--- config.mk ---
export PLATFORM = asap7
export DESIGN_NAME = snoop_bus_agent
export DESIGN_NICKNAME = d
export VERILOG_FILES = /design/src/rtl/snoop_bus_agent.sv
export SDC_FILE = /design/constraint.sdc
export NUM_CORES = 1
export LEC_CHECK = 0
export ABC_AREA = 1
export BUFFER_PORTS_ARGS = -buffer_cell BUFx4_ASAP7_75t_R
export CAP_MARGIN = 5
export CELL_PAD_IN_SITES_DETAIL_PLACEMENT = 1
export CELL_PAD_IN_SITES_GLOBAL_PLACEMENT = 2
export CORE_ASPECT_RATIO = 1.2
export CORE_UTILIZATION = 31
export CORNER = TC
export DETAILED_ROUTE_END_ITERATION = 6
export PLACE_DENSITY = 0.85
export SYNTH_ARGS = -nofsm -noshare
export SYNTH_HDL_FRONTEND = slang
export SYNTH_SLANG_ARGS = --single-unit
--- constraint.sdc ---
# times in ps, capacitances in fF
create_clock -name clk -period 344 [get_ports clk]
set_clock_uncertainty 20 [all_clocks]
set_input_delay 51.6 -clock clk [delete_from_list [all_inputs] [get_ports clk]]
set_output_delay 51.6 -clock clk [all_outputs]
set_load 10 [all_outputs]
--- src/rtl/snoop_bus_agent.sv ---
// Per-core MSI snooping bus agent: a requester FSM that carries an L1 miss/upgrade
// across the bus, and a responder that answers peer snoops and downgrades/flushes the local line.
module snoop_bus_agent #(
  parameter int ADDR_W = 32,
  parameter int DATA_W = 32,
  parameter int TAG_W  = 24,
  parameter int CNT_W  = 16
) (
  input  logic              clk,
  input  logic              reset,
  // L1 request / response side
  input  logic              cpu_req_valid,
  input  logic [1:0]        cpu_req_op,
  input  logic [ADDR_W-1:0] cpu_req_addr,
  output logic              cpu_req_ready,
  output logic              cpu_rsp_valid,
  output logic [DATA_W-1:0] cpu_rsp_data,
  output logic              cpu_rsp_peer,
  // arbiter side, own request
  output logic              req_core,
  output logic              stall_core,
  input  logic              grant_core,
  output logic [1:0]        bus_op_to_bus,
  output logic [ADDR_W-1:0] bus_addr_to_bus,
  input  logic [DATA_W-1:0] bus_data_from,
  input  logic              hit_from_bus,
  // arbiter side, peer snoop
  input  logic [1:0]        snoop_op,
  input  logic [ADDR_W-1:0] snoop_addr,
  output logic [ADDR_W-1:0] snoop_lookup_addr,
  input  logic [1:0]        snoop_line_state,
  input  logic [DATA_W-1:0] snoop_line_data,
  output logic              snoop_hit_out,
  output logic [DATA_W-1:0] snoop_data_out,
  // L1 state update and L2 writeback
  output logic              state_wr_en,
  output logic [ADDR_W-1:0] state_wr_addr,
  output logic [1:0]        state_wr_val,
  output logic              flush_req,
  output logic [DATA_W-1:0] flush_data,
  output logic [TAG_W-1:0]  flush_tag,
  output logic [CNT_W-1:0]  snoop_hit_cnt,
  // requester FSM state for observation
  output logic [1:0]        dbg_state
);

  localparam logic [1:0] OP_RD   = 2'b00;
  localparam logic [1:0] OP_UPGR = 2'b01;
  localparam logic [1:0] OP_RDX  = 2'b10;
  localparam logic [1:0] OP_NONE = 2'b11;

  localparam logic [1:0] ST_I = 2'b00;
  localparam logic [1:0] ST_S = 2'b01;
  localparam logic [1:0] ST_M = 2'b10;

  typedef enum logic [1:0] {
    IDLE = 2'b00,
    REQ  = 2'b01,
    RESP = 2'b10
  } req_state_t;

  req_state_t state;

  logic       collide;
  logic       snoop_hit;
  logic       fx_wr;
  logic       fx_flush;
  logic [1:0] fx_val;

  assign dbg_state = state;

  // Handshake: L1 holds cpu_req_valid (with op/addr) as a level until the agent returns a
  // one-cycle cpu_req_ready; the request is latched on that edge. cpu_rsp_valid is a one-cycle
  // pulse with no back-pressure. On the bus side req_core stays high until the edge on which
  // grant_core is sampled high; that edge also captures bus_data_from/hit_from_bus.
  assign stall_core = (state == REQ) && !grant_core;

  // A peer upgrade/exclusive read of the line we hold in S kills our copy, so a pending upgrade
  // must turn into a full read-exclusive before it reaches the bus.
  assign collide = (state == REQ) && (bus_op_to_bus == OP_UPGR) &&
                   ((snoop_op == OP_RDX) || (snoop_op == OP_UPGR)) &&
                   (snoop_addr[ADDR_W-1 -: TAG_W] == bus_addr_to_bus[ADDR_W-1 -: TAG_W]);

  always_ff @(posedge clk or negedge reset) begin
    if (!reset) begin
      state           <= IDLE;
      cpu_req_ready   <= 1'b0;
      cpu_rsp_valid   <= 1'b0;
      cpu_rsp_data    <= '0;
      cpu_rsp_peer    <= 1'b0;
      req_core        <= 1'b0;
      bus_op_to_bus   <= OP_NONE;
      bus_addr_to_bus <= '0;
    end else begin
      cpu_req_ready <= 1'b0;
      cpu_rsp_valid <= 1'b0;
      case (state)
        IDLE: begin
          if (cpu_req_valid && (cpu_req_op != OP_NONE)) begin
            cpu_req_ready   <= 1'b1;
            req_core        <= 1'b1;
            bus_op_to_bus   <= cpu_req_op;
            bus_addr_to_bus <= cpu_req_addr;
            state           <= REQ;
          end
        end
        REQ: begin
          if (grant_core) begin
            cpu_rsp_data    <= bus_data_from;
            cpu_rsp_peer    <= hit_from_bus;
            cpu_rsp_valid   <= 1'b1;
            req_core        <= 1'b0;
            bus_op_to_bus   <= OP_NONE;
            bus_addr_to_bus <= '0;
            state           <= RESP;
          end else if (collide) begin
            bus_op_to_bus <= OP_RDX;
          end
        end
        RESP: begin
          state <= IDLE;
        end
        default: begin
          state <= IDLE;
        end
      endcase
    end
  end

  // Responder: the hit/data answer is combinational so the arbiter sees it in the snoop cycle.
  assign snoop_lookup_addr = snoop_addr;
  assign snoop_hit      = (snoop_op != OP_NONE) && (snoop_line_state != ST_I) &&
                          (snoop_op != OP_UPGR);
  assign snoop_hit_out  = snoop_hit;
  assign snoop_data_out = snoop_hit ? snoop_line_data : '0;

  always_comb begin
    fx_wr    = 1'b0;
    fx_flush = 1'b0;
    fx_val   = ST_I;
    if ((snoop_line_state == ST_M) && (snoop_op == OP_RD)) begin
      fx_wr    = 1'b1;
      fx_flush = 1'b1;
      fx_val   = ST_S;
    end else if ((snoop_line_state == ST_M) && (snoop_op == OP_RDX)) begin
      fx_wr    = 1'b1;
      fx_flush = 1'b1;
      fx_val   = ST_I;
    end else if ((snoop_line_state == ST_S) &&
                 ((snoop_op == OP_RDX) || (snoop_op == OP_UPGR))) begin
      fx_wr    = 1'b1;
      fx_val   = ST_I;
    end
  end

  always_ff @(posedge clk or negedge reset) begin
    if (!reset) begin
      state_wr_en   <= 1'b0;
      state_wr_addr <= '0;
      state_wr_val  <= ST_I;
      flush_req     <= 1'b0;
      flush_data    <= '0;
      flush_tag     <= '0;
      snoop_hit_cnt <= '0;
    end else begin
      state_wr_en <= fx_wr;
      flush_req   <= fx_flush;
      if (fx_wr) begin
        state_wr_addr <= snoop_addr;
        state_wr_val  <= fx_val;
      end
      if (fx_flush) begin
        flush_data <= snoop_line_data;
        flush_tag  <= snoop_addr[ADDR_W-1 -: TAG_W];
      end
      if (snoop_hit && (snoop_hit_cnt != {CNT_W{1'b1}})) begin
        snoop_hit_cnt <= snoop_hit_cnt + CNT_W'(1);
      end
    end
  end

endmodule

After elaboration in Yosys (flattened, before gate mapping). Index checks and enable logic that the tools add are counted.

Word-level logic and storage cells: 75. Register bits: 180. Output and inout bits: 246. Bits in latches: 0. Memories: 0. RAM bits: 0. Input bits: 139. ROM bits: 0.

Reduce and logical (&&, ||, !) cells: 21. $mul: 0. Equal/unequal tests: 14. Add/subtract/negate cells: 1. Bitwise logic cells: 0. Divide/modulo/power cells: 0. Multiplexer cells: 24. Shift operators: 0. $lt $le $gt $ge: 0.

Operator list (count): 2-to-1 mux 32 bit (3); one-hot mux 32 bit (2 select lines) (1); equality test 24 bit (1); adder 16 x 1 -> 16 bit (second input constant) (1); != test 16 bit (second input constant) (1); 2-to-1 mux 1 bit (12); logical AND 1 bit (11); 2-to-1 mux 2 bit (5); equality test 2 x 1 -> 1 bit (second input constant) (4); != test 2 bit (second input constant) (4); one-hot mux 2 bit (2 select lines) (2); AND reduction 3 bit (2); equality test 2 bit (second input constant) (2); logical NOT 2 bit (2); AND reduction 2 bit (2); nonzero test 2 bit (2); != test 3 bit (second input constant) (1); != test 2 x 1 -> 1 bit (second input constant) (1); one-hot mux 1 bit (2 select lines) (1); logical NOT 1 bit (1); logical OR 1 bit (1).

Logic depth before layout (Yosys ltp). Gate-level depths: netlist of run 1.

Depth after elaboration: 7. Depth in mapped cells: 11. Mapped depth without buffers: 11.

Worst setup path after synthesis of run 1. OpenSTA, ideal clock, no wires.

Kind: reg-to-reg. Start point: reg snoop_hit_cnt[9]. End point: reg snoop_hit_cnt[3]. Data required time: 305.1 ps. Arrival time: 297.4 ps. Slack: 7.7 ps. Period minus slack after synthesis: 336.3 ps. Cell stages (with the launch flop): 10. Setup time: 18.9 ps. Buffers on the path: 0. Cells stage by stage: DFFASRHQNx1 -> INVx1 -> AND2x2 -> NAND2x2 -> INVx3 -> NAND2x2 -> NOR2x2 -> NAND2x2 -> NAND2x1 -> XOR2x2.

Word-level cells in the longest chain between the ends: 2.

Ends and longest elaborated chain: start, declared (line 42) `output logic [CNT_W-1:0] snoop_hit_cnt,`; start signal, assigned (line 177) `snoop_hit_cnt <= snoop_hit_cnt + CNT_W'(1);`; != test 16 bit (line 176) `if (snoop_hit && (snoop_hit_cnt != {CNT_W{1'b1}})) begin`; logical AND 1 bit (line 176).

Every way passes these cells. A chain may end at the register's enable or synchronous reset.

Final worst setup path of run 1.
Start point: reg snoop_hit_cnt[4]. End point: reg snoop_hit_cnt[3].

The elaborated chain is that of the path after synthesis.

==> impl_metrics.tcl, run 1 <==
set metrics [dict create \
    status "completed" \
    start_util_pct 31.32 \
    max_freq_mhz 3063 \
    synth-xor-area-share_pct 4.007 \
    fin_area_um2 201.5 \
    layout.nets 1821 \
    p_leak_uw 0.1547 \
    ant_nets 0 \
    drv_cap 0 \
    insertion_delay_ps 80 \
    fp.dieW_um 20.58 \
    io_pins 385 \
    path_max_fanout 9 \
    h-tree-depth 4 \
    power.density_nw_per_um2 15830 \
    ys_warn_count 1 \
    reg2regPathDepth 10 \
    syn_inst 925 \
    synthSimpleGateAreaFrac_pct 18.04 \
    grt_pass1_wl_mm 6.399 \
    crit_chain "NOR2x1 -> NAND2x1 -> NOR2x2 -> NAND2x2 -> INVx3 -> NAND2x2 -> NOR2x2 -> NAND2x2 -> NAND2x1 -> XOR2x2" \
    post-route-period-util_pct 94.92 \
    final_common_cell "BUFx4" \
    wl_mm 4.266 \
    clk_pin_slew_ps 13 \
    routed_via_density 6.086 \
    startpoint_type "flop" \
    synth_comb_area_leader "simple AND/OR/NAND/NOR gates" \
    ys_seq_area_share_pct 52.83 \
    holdWs_ps 4.459 \
    endpoint_kind "flop" \
    synth.distinct_cells 28 \
    routedWlPerCell_um 2.295 \
    tns_ps 0 \
    finalHoldViolCount 0 \
    crit_buf_inv 1 \
    worstPathRequired_ps 384 \
    whs_path_depth 3 \
    fp-row-count 82 \
    vdd_drop_max_v 0.006283 \
    worstMarginPinSlew_ps 251.5 \
    root_buffer "BUFx8" \
    crit_family "simple AND/OR/NAND/NOR gates" \
    n_antenna_cell 0 \
    clk_path_buf_depth 2 \
    clock-sinks 179 \
    power.total_uw 3191 \
    drcViolationCount 0 \
    port_buffers 383 \
    grt_max_degree 69 \
    grt_usage_pct 10.26 \
    design.die.area_um2 500.1 \
    tritoncts "built" \
    rrSetupSlack_ps 17 \
    drive_gt1_share_pct 44.72 \
    areaGrowthSynthToFinish_pct 56.90 \
    timing.slew.headroom_pct 21.41 \
    rsz0062_at_grt "no" \
    utilization_pct 49.14 \
    dieHeight_um 24.30 \
    synth-seq-cells 179 \
    setup_viol 0 \
    synthAdderAreaFrac_pct 0 \
    grt_pass1_vias 11140 \
    critical_path.max_stage_delay_ps 68 \
    synth_compound_area_share_pct 13.76 \
    numCtsBuffers 17 \
    place.gp.congestion 0.5601 \
    worst_path_most_repeated_cell "NAND2x2" \
    hp-class "in -> reg" \
    num_vias 11310 \
    hpwl_mm 2.924 \
    syn_area_um2 128.4 \
    drv_slew 0 \
    critPathSlowestCell "DFFASRHQNx1" \
    layout_min_cycle_time_ps 326.5 \
    synth_area_per_cell_um2 0.1388 \
    final_cell_mix "BUFx4, BUFx2, INVx1, DFFASRHQNx1, TIEHIx1" \
    coreArea_um2 410.1 \
    drtPass1Iterations 3 \
    critical_path_depth 10 \
    dr.first_iter.drc_count 210 \
    cp.arrival_ps 366 \
    placed_cell_area_um2 176.4 \
    overflow 0 \
    criticalPathCategory "reg -> reg" \
]
[routing by layer]
layer  vias to the layer above  track usage (%)  routed length, um
M2                        6190            21.46               1556
M4                         188            5.352                527
M3                         783            20.62               2015
M6                           0                0                  0
M7                           -                0                  0
M1                        4152                -                  -
M5                           0            2.969                167
[cell type report]
class | count | area (um^2)
Tie cell | 180 | 7.873
Multi-Input combinational cell | 467 | 46.04
Fill cell | 2785 | 208.6
Inverter | 199 | 8.806
Sequential cell | 179 | 67.86
Clock buffer | 29 | 7.465
Timing Repair Buffer | 638 | 58.44
Clock inverter | 3 | 0.2479
Tap cell | 164 | 4.782
[stage by stage]
stage	std cells	setup slack (ps)
final	1859	17.49
after global routing	1859	3.026
after CTS	1849	1.039
after detailed placement	1591	15.91
after global placement	1591	25.55
after floorplan	1103	7.691
[flip-flops by register name, summed over array words and instances (netlist names), 2 cells and up]
name             cells
flush_data          32
dbg_state            2
cpu_rsp_data        32
snoop_hit_cnt       16
bus_op_to_bus        2
flush_tag           24
bus_addr_to_bus     32
state_wr_addr       32
[final timing paths]
path	startpoint	to
min	snoop_addr[10]	state_wr_addr[10]$_DFFE_PN0P_
min in group asynchronous	reset	state_wr_addr[8]$_DFFE_PN0P_
max in group asynchronous	reset	state_wr_addr[25]$_DFFE_PN0P_
max	snoop_hit_cnt[4]$_DFFE_PN0P_	snoop_hit_cnt[3]$_DFFE_PN0P_
min reg2reg	snoop_hit_cnt[6]$_DFFE_PN0P_	snoop_hit_cnt[6]$_DFFE_PN0P_
max reg2reg	snoop_hit_cnt[4]$_DFFE_PN0P_	snoop_hit_cnt[3]$_DFFE_PN0P_
[power by group]
part / internal (uW) / switching (uW)
Combinational: 579 / 1050
Clock: 456 / 253
Sequential: 749 / 109
Total: 1780 / 1410
[cell usage after synthesis (all sizes together)]
library cell	n	area [um^2]
XOR2	29	4.666
TIEHI	1	0.04374
XNOR2	3	0.4811
NOR3	1	0.1604
AOI22	1	0.1458
AOI21	8	0.9331
TIELO	1	0.04374
NAND2	45	4.170
DFFASRHQN	179	67.86
OAI22	2	0.2916
INV	199	8.792
OR3	2	0.1750
OA21	2	0.2041
AND2	42	3.732
AO22	32	4.199
AND3	92	8.048
NOR2	70	6.240
NAND3	4	0.6415
AO21	128	11.20
BUF	78	5.715
OAI21	6	0.6998
[worst reg2reg max path, stage by stage (launching register included)]
cell,delay [ps]
DFFASRHQNx1,68
NOR2x1,25
NAND2x1,22
NOR2x2,19
NAND2x2,19
INVx3,12
NAND2x2,16
NOR2x2,19
NAND2x2,30
NAND2x1,21
XOR2x2,36
[cells by family (layout without fill, tap and decap cells)]
logic type                Yosys count  after routing
xor gates and xnor gates           32             32
DFF                               179            179
AOI/OAI and AO/OA                 179            179
other                               2            180
and+or+nand+nor                   256            256
buffers and inverters             277            869
[repair_timing]
action / in CTS / in global routing
endpoints found under the hold margin: 214 / 2
pin swaps: 0 / 2
setup buffers: 0 / 8
endpoints found under the setup margin: 1 / 2
hold buffers: 226 / 2
resized for setup: 1 / 0
(Power assumes the default switching activity.)
==> run 2: changes to the inputs <==
--- a/config.mk
+++ b/config.mk
@@ -14,6 +14,7 @@
 export CORE_UTILIZATION = 31
 export CORNER = TC
 export DETAILED_ROUTE_END_ITERATION = 6
+export MAX_ROUTING_LAYER = M5
 export PLACE_DENSITY = 0.85
 export SYNTH_ARGS = -nofsm -noshare
 export SYNTH_HDL_FRONTEND = slang
==> run 2 against run 1 <==
Net effect:
- hold slack lost 1.6 ps
- largest cell class unchanged
- non-clock buffer count shrank 13
- highest routed layer unchanged
- via count shrank 1.4%
- utilization shrank 0.33 points
- flip-flop and latch count is the same
- total power shrank 1.2%
- maximum frequency grew 1.0%
- sequential share of layout area grew 0.23 points
- first-iteration DRC count shrank 6.7%
==> impl_metrics.tcl, run 2 (synthesis results as in run 1) <==
set metrics [dict create \
    criticalPathCategory "reg -> reg" \
    pwr-share-clk_pct 21.5 \
    layout_min_cycle_time_ps 323.2 \
    num_vias 11150 \
    vdd_drop_max_v 0.006133 \
    crit_buf_inv 2 \
    drcViolationCount 0 \
    dr.first_iter.drc_count 196 \
    critPathSlowestCell "DFFASRHQNx1" \
    holdWs_ps 2.831 \
    placed_cell_area_um2 176.4 \
    path_max_fanout 6 \
    switching_power_uw 1396 \
    hpwl_mm 2.906 \
    dp.cells 1591 \
    critical_path.max_stage_delay_ps 69 \
    comb_power_share_pct 51.4 \
    n_antenna_cell 0 \
    fp-row-count 82 \
    stdcell_count 1845 \
    routedWlPerCell_um 2.284 \
    p_int_uw 1757 \
    grt_usage_pct 13.29 \
    tritoncts "built" \
    place.gp.congestion 0.6156 \
    grt_max_degree 69 \
    layout.nets 1808 \
    ant_nets 0 \
    worst_path_most_repeated_cell "NAND2x2" \
    power.density_nw_per_um2 15750 \
    timing.slew.headroom_pct 34.11 \
    start_util_pct 31.32 \
    status "completed" \
    finalHoldViolCount 0 \
    p_leak_uw 0.1528 \
    drtPass1Iterations 4 \
    grt_pass1_wl_mm 6.340 \
    endpoint_kind "flop" \
    cp.arrival_ps 361 \
    drive_gt1_share_pct 44.26 \
    insertion_delay_ps 82 \
    design.die.area_um2 500.1 \
    utilization_pct 48.81 \
    max_freq_mhz 3094 \
    coreArea_um2 410.1 \
    rsz0062_at_grt "no" \
    clk_pin_slew_ps 13 \
    startpoint_type "flop" \
    fp.dieW_um 20.58 \
    overflow 0 \
    tns_ps 0 \
    grt_pass1_vias 10960 \
    numCtsBuffers 17 \
    crit_family "simple AND/OR/NAND/NOR gates" \
    pwr-share-seq_pct 27.2 \
    clk_path_buf_depth 2 \
    areaGrowthSynthToFinish_pct 55.85 \
    crit_chain "NOR2x1 -> NAND2x1 -> NOR2x2 -> NAND2x2 -> INVx3 -> NAND2x2 -> NOR2x2 -> NAND2x2 -> BUFx6f -> NAND2x1 -> AOI21x1" \
    port_buffers 383 \
    worstPathRequired_ps 382 \
    h-tree-depth 4 \
    wl_mm 4.214 \
    clock-sinks 179 \
    root_buffer "BUFx8" \
    hp-class "in -> reg" \
    wl_m3_mm 1.961 \
    final_common_cell "BUFx4" \
    post-route-period-util_pct 93.94 \
    dieHeight_um 24.30 \
    setup_viol 0 \
    fin_area_um2 200.2 \
    wl_m2_mm 1.611 \
    sw_frac_of_total_pct 44.28 \
    routed_via_density 6.046 \
    worstMarginPinSlew_ps 210.9 \
    drv_slew 0 \
    final_cell_mix "BUFx4, BUFx2, INVx1, DFFASRHQNx1, TIEHIx1" \
    drv_cap 0 \
    wl_m4_um 469 \
    io_pins 385 \
]
run 2: through the flow:
stage	setup WS, ps	power, uW
floorplan	7.691	1981
global placement	24.96	2429
detailed placement	16.67	2437
CTS	0.1826	3163
global route	10.02	3245
finish	20.84	3153
run 2: layer usage:
metal | track usage, % | share of wire [%]
M7 | - | 0
M3 | 19.94 | 47
M6 | - | 0
M5 | 3.001 | 4.1
M2 | 22.16 | 38
M4 | 5.035 | 11
run 2: final cells by class:
class	count	area (um^2)
Tap cell	164	4.782
Fill cell	2827	209.9
Sequential cell	179	67.86
Multi-Input combinational cell	467	46.04
Clock inverter	1	0.08748
Inverter	199	8.806
Timing Repair Buffer	625	57.49
Clock buffer	30	7.232
Tie cell	180	7.873
run 2: final timing paths:
path	startpoint	endpoint	slack [ps]	cells after the start
setup / recovery	snoop_hit_cnt[4]$_DFFE_PN0P_	snoop_hit_cnt[2]$_DFFE_PN0P_	21	11
hold / removal	snoop_addr[30]	state_wr_addr[30]$_DFFE_PN0P_	3	3
setup reg to reg	snoop_hit_cnt[4]$_DFFE_PN0P_	snoop_hit_cnt[2]$_DFFE_PN0P_	21	11
hold reg to reg	state_wr_val[0]$_DFFE_PN0P_	state_wr_val[0]$_DFFE_PN0P_	38	1
max in group asynchronous	reset	flush_tag[2]$_DFFE_PN0P_	162	5
min in group asynchronous	reset	bus_op_to_bus[1]$_DFFE_PN1P_	11	4
run 2: power by group through the flow:
stage | Sequential [uW] | Clock [uW] | Combinational [uW]
global route | 867 | 708 | 1670
floorplan | 850 | 0 | 1130
detailed placement | 864 | 0 | 1570
CTS | 855 | 688 | 1620
finish | 857 | 677 | 1620
global placement | 862 | 0 | 1570
run 2: worst min-delay path, stage by stage:
cell	delay (ps)
BUFx2	15
BUFx4	27
AO21x1	22
run 2: what timing repair did:
action,4_1_cts,5_1_grt
pin swaps,0,2
setup endpoints to repair,1,3
endpoints found under the hold margin,215,2
gates resized for setup,1,0
setup buffers,0,4
hold buffers,217,2
